`src/rtl/ntt_pkg.sv`:
```
// Shared types and constants for the NTT butterfly sequencer.
package ntt_pkg;
  typedef enum logic [1:0] {IDLE, RUN, DRAIN, DONE} state_t;

  localparam logic [2:0] OP_BFLY  = 3'b011;
  localparam logic [2:0] OP_ADD   = 3'b000;
  localparam int         PIPE_LAT = 2;
endpackage

```
`src/rtl/ntt_addr_gen.sv`:
```
// Combinational Cooley-Tukey butterfly address / twiddle index generator.
module ntt_addr_gen #(
  parameter int LOG_N = 3,
  parameter int SW    = (LOG_N > 1) ? $clog2(LOG_N) : 1
) (
  input  logic [SW-1:0]    stage,
  input  logic [LOG_N-2:0] j,
  output logic [LOG_N-1:0] addr_a,
  output logic [LOG_N-1:0] addr_b,
  output logic [LOG_N-2:0] tw_addr
);
  logic [LOG_N-1:0] j_ext, half, k;

  always_comb begin
    j_ext   = {1'b0, j};
    half    = LOG_N'(1) << stage;
    k       = j_ext & (half - LOG_N'(1));
    // group base = (j >> s) * 2^(s+1); shifted in two steps so s+1 never overflows SW bits
    addr_a  = (((j_ext >> stage) << stage) << 1) | k;
    addr_b  = addr_a + half;
    tw_addr = (LOG_N-1)'(k << (LOG_N - 1 - stage));
  end
endmodule

```
`src/rtl/ntt_bf_sequencer.sv`:
```
// In-place radix-2 NTT sequencer feeding ntt_arith_unit and writing results back.
// Optional NTT_CYCLE_CNT_EN adds a saturating busy-cycle counter output.
module ntt_bf_sequencer
  import ntt_pkg::*;
#(
  parameter int LOG_N  = 3,
  parameter int DATA_W = 64
) (
  input  logic              clk,
  input  logic              rst,
  input  logic              start,
  input  logic [DATA_W-1:0] q_in,
  input  logic [DATA_W-1:0] mu_in,
  output logic              busy,
  output logic              done,
  output logic              rd_en,
  output logic [LOG_N-1:0]  rd_addr_a,
  output logic [LOG_N-1:0]  rd_addr_b,
  input  logic [DATA_W-1:0] rd_data_a,
  input  logic [DATA_W-1:0] rd_data_b,
  output logic [LOG_N-2:0]  tw_addr,
  input  logic [DATA_W-1:0] tw_data,
  output logic [2:0]        au_opcode,
  output logic [DATA_W-1:0] au_op_a,
  output logic [DATA_W-1:0] au_op_b,
  output logic [DATA_W-1:0] au_op_w,
  output logic [DATA_W-1:0] au_op_q,
  output logic [DATA_W-1:0] au_op_mu,
  input  logic [DATA_W-1:0] au_res_1,
  input  logic [DATA_W-1:0] au_res_2,
  output logic              wr_en,
  output logic [LOG_N-1:0]  wr_addr_a,
  output logic [LOG_N-1:0]  wr_addr_b,
  output logic [DATA_W-1:0] wr_data_a,
  output logic [DATA_W-1:0] wr_data_b
`ifdef NTT_CYCLE_CNT_EN
  , output logic [15:0]     cycle_cnt
`endif
);
  localparam int SW = (LOG_N > 1) ? $clog2(LOG_N) : 1;
  localparam logic [SW-1:0] LAST_STAGE = SW'(LOG_N - 1);

  state_t               state, next;
  logic [SW-1:0]        stage;
  logic [LOG_N-2:0]     j;
  logic                 drain_cnt;
  logic [DATA_W-1:0]    q_lat, mu_lat;
  logic [LOG_N-1:0]     ag_a, ag_b;
  logic [LOG_N-2:0]     ag_tw;
  logic [PIPE_LAT:1]    vld_pipe;
  logic [PIPE_LAT:1][LOG_N-1:0] wa_pipe, wb_pipe;

  ntt_addr_gen #(.LOG_N(LOG_N), .SW(SW)) u_addr_gen (
    .stage  (stage),
    .j      (j),
    .addr_a (ag_a),
    .addr_b (ag_b),
    .tw_addr(ag_tw)
  );

  always_ff @(posedge clk) begin
    if (rst) state <= IDLE;
    else     state <= next;
  end

  always_comb begin
    next      = state;
    busy      = 1'b0;
    done      = 1'b0;
    rd_en     = 1'b0;
    au_opcode = OP_ADD;
    case (state)
      IDLE:  if (start) next = RUN;
      RUN: begin
        busy      = 1'b1;
        rd_en     = 1'b1;
        au_opcode = OP_BFLY;
        if (j == '1) next = DRAIN;
      end
      DRAIN: begin
        busy      = 1'b1;
        au_opcode = OP_BFLY;
        if (drain_cnt) next = (stage == LAST_STAGE) ? DONE : RUN;
      end
      DONE:    begin done = 1'b1; next = IDLE; end
      default: next = IDLE;
    endcase
  end

  always_ff @(posedge clk) begin
    if (rst) begin
      stage     <= '0;
      j         <= '0;
      drain_cnt <= 1'b0;
      q_lat     <= '0;
      mu_lat    <= '0;
    end else begin
      case (state)
        IDLE: if (start) begin
          q_lat  <= q_in;
          mu_lat <= mu_in;
          stage  <= '0;
          j      <= '0;
        end
        RUN: begin
          j         <= j + 1'b1;   // wraps to 0 on the last butterfly
          drain_cnt <= 1'b0;
        end
        DRAIN: begin
          drain_cnt <= ~drain_cnt;
          if (drain_cnt) stage <= (stage == LAST_STAGE) ? '0 : stage + 1'b1;
        end
        default: ;
      endcase
    end
  end

  assign rd_addr_a = rd_en ? ag_a  : '0;
  assign rd_addr_b = rd_en ? ag_b  : '0;
  assign tw_addr   = rd_en ? ag_tw : '0;

  // Issue addresses ride alongside the read/arith latency to become write addresses.
  always_ff @(posedge clk) begin
    if (rst) begin
      vld_pipe <= '0;
      wa_pipe  <= '0;
      wb_pipe  <= '0;
    end else begin
      vld_pipe <= {vld_pipe[PIPE_LAT-1:1], rd_en};
      wa_pipe  <= {wa_pipe[PIPE_LAT-1:1], rd_addr_a};
      wb_pipe  <= {wb_pipe[PIPE_LAT-1:1], rd_addr_b};
    end
  end

  assign wr_en     = vld_pipe[PIPE_LAT];
  assign wr_addr_a = wa_pipe[PIPE_LAT];
  assign wr_addr_b = wb_pipe[PIPE_LAT];
  assign wr_data_a = au_res_1;
  assign wr_data_b = au_res_2;

  assign au_op_a  = rd_data_a;
  assign au_op_b  = rd_data_b;
  assign au_op_w  = tw_data;
  assign au_op_q  = q_lat;
  assign au_op_mu = mu_lat;

`ifdef NTT_CYCLE_CNT_EN
  always_ff @(posedge clk) begin
    if (rst)                              cycle_cnt <= '0;
    else if (state == IDLE && start)      cycle_cnt <= '0;
    else if (busy && cycle_cnt != '1)     cycle_cnt <= cycle_cnt + 16'd1;
  end
`endif
endmodule
```
`config.mk`:
```
export PLATFORM = ihp-sg13g2
export DESIGN_NAME = ntt_bf_sequencer
export DESIGN_NICKNAME = d
export VERILOG_FILES = /design/src/rtl/ntt_pkg.sv /design/src/rtl/ntt_addr_gen.sv /design/src/rtl/ntt_bf_sequencer.sv
export SDC_FILE = /design/constraint.sdc
export NUM_CORES = 1
export LEC_CHECK = 0
export ABC_AREA = 1
export BUFFER_PORTS_ARGS = -buffer_cell sg13g2_buf_2
export CORE_AREA = 22 22 295 298
export DETAILED_ROUTE_END_ITERATION = 16
export DIE_AREA = 0 0 317 320
export GPL_ROUTABILITY_DRIVEN = 0
export PLACE_DENSITY = 0.56
export RECOVER_POWER = 50
export SLEW_MARGIN = 15
export SYNTH_ARGS = -nofsm -noshare
export SYNTH_HDL_FRONTEND = slang
export SYNTH_SLANG_ARGS = --single-unit
```
`constraint.sdc`:
```
create_clock -name clk -period 1.9 [get_ports clk]
set_input_delay 0.285 -clock clk [delete_from_list [all_inputs] [get_ports clk]]
set_output_delay 0.285 -clock clk [all_outputs]
set_load 0.05 [all_outputs]
```
# Word level (Yosys, flattened, before mapping)
# Cells that the tools add are included.
[totals]
register_bits = 149
latch_bits = 0
mem_bits_rw = 0
mem_bits_ro = 0
inputBits = 451
out_inout_bits = 469
elab_cells = 58
n_memories = 0
[classes]
addsub = 5
mul = 0
n_div = 0
magnitude_cmp = 0
n_eq_ne = 8
shifts = 4
mux = 18
bitwise = 3
n_reduce_logical = 9
[op_table]
columns = ["operator", "count"]
rows = [
  ["<< shifter 3 x 32 -> 2 bit", 1],
  ["2-to-1 mux 2 bit", 9],
  ["== test 2 bit (second input constant)", 4],
  ["one-hot mux 2 bit (2 select lines)", 2],
  ["one-hot mux 2 bit (4 select lines)", 1],
  ["2-to-1 mux 3 bit", 2],
  ["inequality test 2 bit (second input constant)", 3],
  ["AND reduction 3 bit", 2],
  ["nonzero test 2 bit", 3],
  ["adder 2 x 1 -> 2 bit (second input constant)", 2],
  ["AND reduction 2 bit", 2],
  ["adder 3 bit", 1],
  ["AND 2 x 3 -> 3 bit", 1],
  ["2-to-1 mux 1 bit", 3],
  ["OR 3 bit", 1],
  ["<< shifter 1 x 2 -> 3 bit (first input constant)", 1],
  ["<< shifter 3 x 2 -> 2 bit", 1],
  [">> shifter 2 x 2 -> 3 bit", 1],
  ["subtractor 2 x 2 -> 3 bit (first input constant)", 1],
  ["subtractor 3 x 1 -> 3 bit (second input constant)", 1],
  ["== test 2 x 1 -> 1 bit (second input constant)", 1],
  ["zero test 2 bit", 1],
  ["one-hot mux 1 bit (2 select lines)", 1],
  ["OR reduction 2 bit", 1],
  ["NOT 1 bit", 1],
]

# Logic depth before layout (Yosys ltp)
# Gate-level depths: netlist of the first run.
[logic_depth]
word_depth = 6
mapped_depth = 8
mapped_depth_nobuf = 7

# By module
# Synthesis of the first run repeated with hierarchy kept, for this count alone.
[hier_totals]
hier_cells = 1003
hier_area_um2 = 14384.6
[modules_own_cells]
columns = ["module", "instances", "cells_per_inst", "area_per_inst_um2", "seq_area_each_um2"]
rows = [
  ["ntt_bf_sequencer", 1, 987, 14246.7, 7299.3],
  ["ntt_addr_gen", 1, 16, 137.9, 0.0],
]

# Least setup slack after synthesis of the first run
# OpenSTA, ideal clock, no wires.
[synth_path]
kind = "register -> output"
startpoint = "reg state[0]"
endpoint = "out rd_addr_b[1]"
arrival_ns = 1.450
required_ns = 1.615
slack_ns = 0.165
stages_incl_launch_ff = 7
path_buffers = 0
path_cell_list = "dfrbpq_1 -> inv_8 -> nor2_2 -> nand2_2 -> o21ai_1 -> nor2_2 -> inv_1"
[synth_between]
elab_chain_len = 3
[synth_rtl]
columns = ["item", "line_no", "source"]
rows = [
  ["from (decl)", "ntt_bf_sequencer.sv:43", "state_t state, next;"],
  ["from (signal assigned)", "ntt_bf_sequencer.sv:63", "else state <= next;"],
  ["== test 2 x 1 -> 1 bit", "ntt_bf_sequencer.sv:72", "case (state)"],
  ["2-to-1 mux 1 bit", "ntt_bf_sequencer.sv:72", ""],
  ["net rd_en", "ntt_bf_sequencer.sv:16", "output logic rd_en,"],
  ["2-to-1 mux 3 bit", "ntt_bf_sequencer.sv:119", "assign rd_addr_b = rd_en ? ag_b : '0;"],
  ["to (decl)", "ntt_bf_sequencer.sv:18", "output logic [LOG_N-1:0] rd_addr_b,"],
]
# The timed path passes the listed nets, and every way through them passes these cells.

# Worst setup path after layout of the first run
[layout_path]
startpoint = "reg state[0]"
endpoint = "out rd_addr_b[1]"
[layout_between]
elab_chain_len = 3
[layout_rtl]
columns = ["item", "line_no"]
rows = [
  ["== test 2 x 1 -> 1 bit", "ntt_bf_sequencer.sv:72"],
  ["2-to-1 mux 1 bit", "ntt_bf_sequencer.sv:72"],
  ["2-to-1 mux 3 bit", "ntt_bf_sequencer.sv:119"],
]
# Every way passes these cells.

==> impl_metrics.toml, run 1 <==
[placed_design]
dp_hpwl_um = 32800
numPortBuffers = 278
dp_cells = 1112
place_ws_ns = 0.481

[sta]
drv_fanout = 1
finalClockSkew_ns = 0.0246
slew_headroom_pct = 90.2
layout_min_cycle_time_ns = 1.67
tns_ns = 0
fin_crit_sh_pct = 87.8
fin_ws_ns = 0.233
finalHoldViolations = 0
final-max-slew-violation-count = 0
finalSetupViolCount = 0
fmax_mhz = 600
tightest_slew_ns = 0.245
rsz0062_at_grt = "no"
hold_ws_ns = 0.0956

[floorplan]
die-area_mm2 = 0.101
initial_core_util_pct = 18.9
core_mm2 = 0.0742
die_w_um = 317
io_pins = 920
rows = 72
die_h_um = 320
nWellTaps = 0

[worst_setup_path]
startpoint_type = "flip-flop"
critPathSlowestCell = "dfrbpq_1"
r2r_end = "au_op_mu[19]$_SDFFE_PP0P_"
critPathRequiredTime_ns = 1.62
max_stage_delay_ns = 0.28
cpMostUsedCell = "nor2_2"
reg2reg_from = "state[0]$_SDFFE_PP0P_"
worst-path-max-fanout = 6
rr_worst_depth = 7
arrival_ns = 1.38
cp_top_family = "simple AND/OR/NAND/NOR gates"
worstSetupEndpointType = "primary output"
reg2reg_slack_ns = 0.53
worstPathCellList = "inv_8 > nor2_2 > nand2_2 > o21ai_1 > nor2_2 > inv_1 > buf_2"
crit_type = "reg2out"
cp_num_buf_inv = 3

[detailed_routing]
num_vias = 6144
drcViolationCount = 0
via_per_inst = 5.24
postRouteAntennaNets = 0
dr.pass1.iters = 4
wl_per_cell_um = 33.6
wl_um = 39400
drtIter0Drc = 176

[status]
status = "finished with violations"
violations = "max-fanout violations"

[power_and_ir_drop]
finalPower_mw = 12.5
seqPwrFrac_pct = 44.4
power_density_mw_per_mm2 = 746
p_clk_share_pct = 29.6
leakage_nw = 3670
ir_worst_vdd_uv = 7770
sw_frac_of_total_pct = 30.5
p_int_mw = 8.67
power_frac_comb_pct = 26.0
switchingPower_mw = 3.80

[clock_network]
postCtsSetupRepairBufs = 0
cts_tree = "done"
cts.reportedPaths.clkPinSlew_ns = 0.03
cts_sinks = 149
root_buffer = "buf_8"
post_cts_resized = 0
numCtsBuffers = 49
cts_buffer_depth = 3
insertion_delay_ns = 0.40
htreeDepth = 5
holdBufCountCts = 0

[logic_synthesis]
netlist_area_mm2 = 0.0140
ys_seq_elements = 149
synth_cell_type_count = 21
syn_avg_cell_area_um2 = 14.2
ys_warn_count = 1
syn_inst = 989
yosysSeqAreaShare_pct = 52.0

[hold_path]
hold_path_startpoint = "q_in[19]"
worstHoldPathCells = 3
whs_endpoint = "au_op_q[19]$_SDFFE_PP0P_"
hold_path.class = "in2reg"

[final_layout]
fin_cells = 1173
final_layout_size_suffix_gt1_share_pct = 29.2
fin_nets = 1615
area_growth_pct = 19.2
n_antenna_cell = 0
final.fill_count = 5245

[global_routing]
grt_overflow = 0
grt_usage_pct = 5.03
antenna_found_initial = 0
grt_max_degree = 17
grt_pass1_vias = 6816
grt_pass1_wl_um = 54600

[run]
max-cap-violations = 0
logic make-up (layout without fill, tap and decap cells):
| logic type | after synthesis | in the layout | share of synthesized area, % |
|---|---|---|---|
| simple gates | 48 | 48 | 2.88 |
| buf+inv | 519 | 555 | 27.4 |
| compound gates | 271 | 271 | 17.5 |
| flops | 149 | 149 | 52.0 |
| other cells | 2 | 150 | 0.103 |
sequential cells by signal, indices dropped and copies added, names as in the netlist:
register / flops
wr_addr_a: 3
drain_cnt: 1
j: 2
vld_pipe: 2
wr_addr_b: 3
stage: 2
state: 2
wb_pipe: 3
au_op_mu: 64
au_op_q: 64
wa_pipe: 3
worst min-delay path: stages:
cell,delay (ns)
buf_2,0.06
o21ai_1,0.08
a21oi_1,0.03
metal layers:
metal / wire length [µm] / vias to the layer above / GRT usage [%] / part of all wire (%)
Metal1: - / 3109 / - / -
Metal2: 17200 / 2867 / 9.56 / 44
Metal3: 19700 / 140 / 9.26 / 50
Metal4: 679 / 28 / 0.387 / 1.7
Metal5: 1810 / - / 0.837 / 4.6
synth_stat cells (all sizes together):
| cell type | instances | area [µm²] |
|---|---|---|
| and2 | 1 | 9.07 |
| nor2b | 9 | 81.6 |
| inv | 144 | 798 |
| nor2 | 14 | 116 |
| nand3 | 6 | 54.4 |
| nand2 | 15 | 116 |
| a21oi | 140 | 1270 |
| dfrbpq | 149 | 7300 |
| buf | 375 | 3050 |
| tiehi | 1 | 7.26 |
| tielo | 1 | 7.26 |
| nor3 | 3 | 27.2 |
| o21ai | 131 | 1190 |
cells in the final DEF (no fill, tap or decap):
cell,Yosys,final
nand2_2,2,2
inv_8,1,1
tielo,1,1
nand3_1,6,6
nor3_1,3,3
tiehi,1,149
inv_1,142,153
buf_4,8,4
a21oi_1,140,140
buf_8,12,34
inv_2,1,1
nor2_1,10,10
and2_1,1,1
o21ai_1,131,131
buf_16,1,16
dfrbpq_1,149,149
buf_2,20,280
buf_1,334,65
nor2_2,4,4
dlygate4sd3_1,0,1
nand2_1,13,13
nor2b_1,9,9
final cells by class:
| type | count | area (µm²) | share of cell area (%) |
|---|---|---|---|
| multi-input cells | 319 | 2860 | 17.1 |
| clock buffers | 49 | 1500 | 8.99 |
| flip-flops and latches | 149 | 7300 | 43.6 |
| tie cells | 150 | 1090 | 6.51 |
| clock inverters | 11 | 59.9 | 0.358 |
| repair buffers | 351 | 3110 | 18.6 |
| inverters | 144 | 798 | 4.77 |
how the worst max path moves through the flow:
stage                                     start                        end  slack (ns)  cells past startpoint
after floorplan           state[0]$_SDFFE_PP0P_               rd_addr_b[1]        0.17                      6
after global placement                    start  au_op_mu[57]$_SDFFE_PP0P_        0.53                      7
after detailed placement                  start    au_op_q[2]$_SDFFE_PP0P_        0.48                      7
after CTS                 state[0]$_SDFFE_PP0P_               rd_addr_b[1]        0.18                      7
after global routing      state[0]$_SDFFE_PP0P_               rd_addr_b[1]        0.02                      7
final                     state[0]$_SDFFE_PP0P_               rd_addr_b[1]        0.23                      7
per-stage QoR:
| step | utilization, % | instance area [µm²] |
|---|---|---|
| 4_1_cts | 22.5 | 16700 |
| 6_report | 22.5 | 16700 |
| 3_3_place_gp | 20.4 | 15100 |
| 5_1_grt | 22.5 | 16700 |
| 2_1_floorplan | - | 15100 |
| 3_5_place_dp | 20.4 | 15100 |
power groups by stage:
| stage | registers, mW | clock network, mW | logic [mW] |
|---|---|---|---|
| floorplan | 6.64 | 0 | 2.00 |
| global placement | 5.56 | 0 | 3.27 |
| detailed placement | 5.58 | 0 | 3.29 |
| CTS | 5.54 | 3.78 | 3.30 |
| global route | 5.59 | 3.96 | 3.52 |
| finish | 5.54 | 3.69 | 3.25 |
Note: power is estimated with default switching activity, not from simulation.
==> inputs of run 2 (changes only) <==
--- a/constraint.sdc
+++ b/constraint.sdc
@@ -3,2 +3,2 @@
 set_output_delay 0.285 -clock clk [all_outputs]
-set_load 0.05 [all_outputs]
+set_load 0.1 [all_outputs]
==> impl_metrics.toml, run 2 (synthesis results as in run 1) <==
[final_layout]
layout_common_cells = "buf_2 (287), inv_1 (152), tiehi (149)"
final_common_cell = "buf_2"
area_growth_pct = 20.8
final.fill_count = 5200
fin_nets = 1631
final_layout_size_suffix_gt1_share_pct = 29.5
stdcell_area_mm2 = 0.0169
n_antenna_cell = 0

[worst_setup_path]
max_stage_delay_ns = 0.24
reg2reg_slack_ns = 0.64
cp_num_buf_inv = 3
crit_cells = 7
startpoint = "state[0]$_SDFFE_PP0P_"
critPathSlowestCell = "dfrbpq_2"
cp_top_family = "simple AND/OR/NAND/NOR gates"
arrival_ns = 1.44
r2r_end = "au_op_q[43]$_SDFFE_PP0P_"
worstPathCellList = "inv_8 > nor2_2 > nand2_2 > o21ai_1 > nor2_2 > inv_4 > buf_2"
reg2reg_from = "state[0]$_SDFFE_PP0P_"
crit_type = "reg2out"
cpMostUsedCell = "nor2_2"
critPathRequiredTime_ns = 1.62
worst-path-max-fanout = 6
worstSetupEndpointType = "primary output"
rr_worst_depth = 8
crit_end = "rd_addr_b[1]"
startpoint_type = "flip-flop"

[sta]
tightest_slew_ns = 0.254
fmax_mhz = 581
slew_headroom_pct = 89.9
finalHoldViolations = 0
drv_fanout = 1
finalSetupViolCount = 0
layout_min_cycle_time_ns = 1.72
final-max-slew-violation-count = 0
finalClockSkew_ns = 0.0286
rsz0062_at_grt = "no"
tns_ns = 0
fin_crit_sh_pct = 90.6

[detailed_routing]
postRouteAntennaNets = 0
dr.pass1.iters = 4
drtIter0Drc = 190
wl_per_cell_um = 33.2
metal2_length_um = 17400
wl_um = 39600
wl_metal4_um = 767
via_per_inst = 5.20
num_vias = 6192
wl_metal3_um = 19200
drcViolationCount = 0

[hold_path]
hold_path.class = "in2reg"

[power_and_ir_drop]
leakage_nw = 3670
ir_worst_vdd_uv = 12700
p_clk_share_pct = 26.6
seqPwrFrac_pct = 39.9
power_density_mw_per_mm2 = 818
power_frac_comb_pct = 33.5
switchingPower_mw = 5.16
sw_frac_of_total_pct = 37.2
p_int_mw = 8.70

[clock_network]
cts_tree = "done"
insertion_delay_ns = 0.40
htreeDepth = 5
cts.reportedPaths.clkPinSlew_ns = 0.03
cts_sinks = 149
cts_buffer_depth = 3
root_buffer = "buf_8"
post_cts_resized = 0
numCtsBuffers = 49

[global_routing]
grt_pass1_wl_um = 54500
grt_max_degree = 17
grt_pass1_vias = 6869
antenna_found_initial = 0
grt_overflow = 0
grt_usage_pct = 5.01

[run]
max-cap-violations = 0

[floorplan]
nWellTaps = 0
die_w_um = 317
initial_core_util_pct = 18.9
die-area_mm2 = 0.101
io_pins = 920
die_h_um = 320
rows = 72
core_mm2 = 0.0742

[status]
status = "finished with violations"
violations = "max-fanout violations"

[placed_design]
numPortBuffers = 278
dp_hpwl_um = 32800
placed_cell_area_mm2 = 0.0152
==> run 2: cell types whose count changed in the layout (fill, tap and decap cells not counted), sizes merged <==
cell         previous run  this run
dlygate4sd3             1        10
buf                   399       407
==> run 2: stage by stage <==
stage          worst slack [ns]  power [mW]  std cells  hold WS [ns]  utilization [%]
5_1_grt                 0.00114        14.5       1190      0.000215             22.8
2_1_floorplan            -0.398        10.6       1137         0.246                -
3_3_place_gp              0.583        10.2       1118         0.248             20.5
3_5_place_dp              0.567        10.2       1118         0.250             20.5
4_1_cts                   0.122        14.0       1179        0.0394             22.6
6_report                  0.179        13.9       1190        0.0990             22.8
==> run 2: per-layer routing <==
| layer | share of wire [%] | GRT usage [%] | vias to the layer above |
|---|---|---|---|
| Metal4 | 1.9 | 0.467 | 42 |
| Metal2 | 44 | 9.56 | 2863 |
| Metal3 | 49 | 8.97 | 148 |
| Metal1 | - | - | 3139 |
| Metal5 | 5.4 | 0.991 | - |
==> run 2: how the worst min path moves through the flow <==
stage / from / end / slack, ns / depth (start not counted)
floorplan: vld_pipe[1]$_SDFF_PP0_ / vld_pipe[2]$_SDFF_PP0_ / 0.25 / 1
global placement: wa_pipe[1]$_SDFF_PP0_ / wr_addr_a[1]$_SDFF_PP0_ / 0.25 / 1
CTS: q_in[37] / au_op_q[37]$_SDFFE_PP0P_ / 0.04 / 3
detailed placement: wa_pipe[1]$_SDFF_PP0_ / wr_addr_a[1]$_SDFF_PP0_ / 0.25 / 1
finish: q_in[7] / au_op_q[7]$_SDFFE_PP0P_ / 0.1 / 3
global route: q_in[16] / au_op_q[16]$_SDFFE_PP0P_ / 0.0002 / 3
==> run 2: final cells by class <==
cell class	instances	area, µm²	share of cell area, %
multi-input cells	319	2870	16.9
flip-flops and latches	149	7300	43.1
clock inverters	11	59.9	0.353
inverters	144	804	4.74
tie cells	150	1090	6.43
clock buffers	50	1510	8.92
repair buffers	367	3310	19.5
==> run 2: power by group through the flow <==
stage / logic [mW] / registers (mW) / clock network (mW)
3_3_place_gp: 4.66 / 5.55 / 0
2_1_floorplan: 2.78 / 7.86 / 0
3_5_place_dp: 4.67 / 5.58 / 0
6_report: 4.65 / 5.53 / 3.69
4_1_cts: 4.68 / 5.54 / 3.80
5_1_grt: 4.92 / 5.59 / 3.97
==> run 2: repair_timing <==
item | 4_1_cts | 5_1_grt
setup endpoints to repair | 0 | 1
hold buffers | 0 | 10
endpoints found under the hold margin | 0 | 10
setup buffers | 0 | 1
==> run 2: tightest hold or removal path: stages <==
cell and delay, ns:
buf_2 0.06, o21ai_1 0.09, a21oi_1 0.03
==> inputs of run 3 (changes only) <==
- SETUP_SLACK_MARGIN: unset -> 0.2
==> impl_metrics.toml, run 3 (synthesis results as in run 1) <==
[floorplan]
die-area_mm2 = 0.101
nWellTaps = 0
die_w_um = 317
initial_core_util_pct = 18.9
rows = 72
core_mm2 = 0.0742
io_pins = 920
die_h_um = 320

[placed_design]
placed_cell_area_mm2 = 0.0153
dp_hpwl_um = 32700
place_ws_ns = 0.490
numPortBuffers = 278

[sta]
layout_min_cycle_time_ns = 1.58
finalSetupViolCount = 0
hold_ws_ns = 0.0951
rsz0062_at_grt = "no"
drv_fanout = 1
fin_crit_sh_pct = 82.9
slew_headroom_pct = 89.2
finalClockSkew_ns = 0.0270
final-max-slew-violation-count = 0
finalHoldViolations = 0
fmax_mhz = 635
tightest_slew_ns = 0.270
fin_ws_ns = 0.324

[run]
max-cap-violations = 0

[detailed_routing]
postRouteAntennaNets = 0
num_vias = 6383
drtIter0Drc = 267
dr.pass1.iters = 4
drcViolationCount = 0
via_per_inst = 5.25
wl_per_cell_um = 32.4
wl_um = 39300

[hold_path]
hold_path.class = "in2reg"

[clock_network]
numCtsBuffers = 49
root_buffer = "buf_8"
insertion_delay_ns = 0.40
cts_sinks = 149
cts.reportedPaths.clkPinSlew_ns = 0.03
htreeDepth = 5
cts_buffer_depth = 3
cts_tree = "done"

[global_routing]
grt_overflow = 0
grt_pass1_vias = 6758
grt_usage_pct = 4.99
grt_max_degree = 17
grt_pass1_wl_um = 54200
antenna_found_initial = 0

[final_layout]
stdcell_area_mm2 = 0.0173
n_antenna_cell = 0
area_growth_pct = 23.5
fin_nets = 1657
regArea_mm2 = 0.00730
final.fill_count = 5172
layout_common_cells = "buf_2 (278), inv_1 (152), tiehi (149)"
multiInputGateArea_mm2 = 0.00288
final_common_cell = "buf_2"
final_layout_size_suffix_gt1_share_pct = 28.7
utilization_pct = 23.3

[status]
violations = "max-fanout violations"
status = "finished with violations"

[power_and_ir_drop]
leakage_nw = 3650
finalPower_mw = 13.9
ir_worst_vdd_uv = 42900
power_density_mw_per_mm2 = 805

[worst_setup_path]
max_stage_delay_ns = 0.26
worstPathCellList = "inv_8 > nor2_2 > nand2_2 > o21ai_1 > buf_2"
arrival_ns = 1.29
cp_num_buf_inv = 2
critPathSlowestCell = "buf_2"
critPathRequiredTime_ns = 1.62
startpoint_type = "flip-flop"
worstSetupEndpointType = "primary output"
crit_type = "reg2out"
worst-path-max-fanout = 6
cp_top_family = "buffers and inverters"
run 3: worst register-to-register path, delay by kind of cell, from the launching register on:
family | cells | stage delay, ns
buffers and inverters | 4 | 0.54
AOI/OAI and AO/OA | 2 | 0.16
and+or+nand+nor | 2 | 0.28
DFF | 1 | 0.23
run 3: cell type report:
type	count	area share, %
Clock buffer	50	8.73
Clock inverter	11	0.346
Inverter	144	4.64
Multi-Input combinational cell	319	16.6
Sequential cell	149	42.2
Tie cell	150	6.29
Timing Repair Buffer	393	21.2
run 3: power by group:
group,switching [mW],total [mW],internal (mW)
Clock,1.16,3.68,2.52
Combinational,3.77,4.72,0.946
Sequential,0.255,5.54,5.28
run 3: final timing paths:
check                         from                       to  slack, ns  cells past startpoint
max          state[0]$_SDFFE_PP0P_             rd_addr_a[1]       0.32                      5
min reg2reg  wa_pipe[2]$_SDFF_PP0_  wr_addr_a[2]$_SDFF_PP0_       0.26                      1
min                        q_in[2]  au_op_q[2]$_SDFFE_PP0P_        0.1                      3
max reg2reg  state[0]$_SDFFE_PP0P_  au_op_q[5]$_SDFFE_PP0P_       0.58                      8
run 3: metrics by stage:
| step | setup TNS (ns) | cells |
|---|---|---|
| 2_1_floorplan | -0.686 | 1137 |
| 3_3_place_gp | 0 | 1125 |
| 3_5_place_dp | 0 | 1125 |
| 4_1_cts | 0 | 1186 |
| 5_1_grt | 0 | 1216 |
| 6_report | 0 | 1216 |
run 3: repair_timing:
item                                    4_1_cts  5_1_grt
endpoints found under the hold margin         0       26
hold buffers                                  0       26
setup buffers                                 0        4
resized for setup                             2        2
endpoints found under the setup margin        2        4
pin swaps                                     0        3
run 3: layer usage:
| metal | share of wire (%) | wire length (µm) | up-vias | global-route usage [%] |
|---|---|---|---|---|
| Metal4 | 1.8 | 727 | 26 | 0.286 |
| Metal3 | 48 | 18700 | 158 | 8.90 |
| Metal5 | 4.1 | 1620 | - | 0.741 |
| Metal2 | 46 | 18300 | 3006 | 10.1 |
| Metal1 | - | - | 3193 | - |
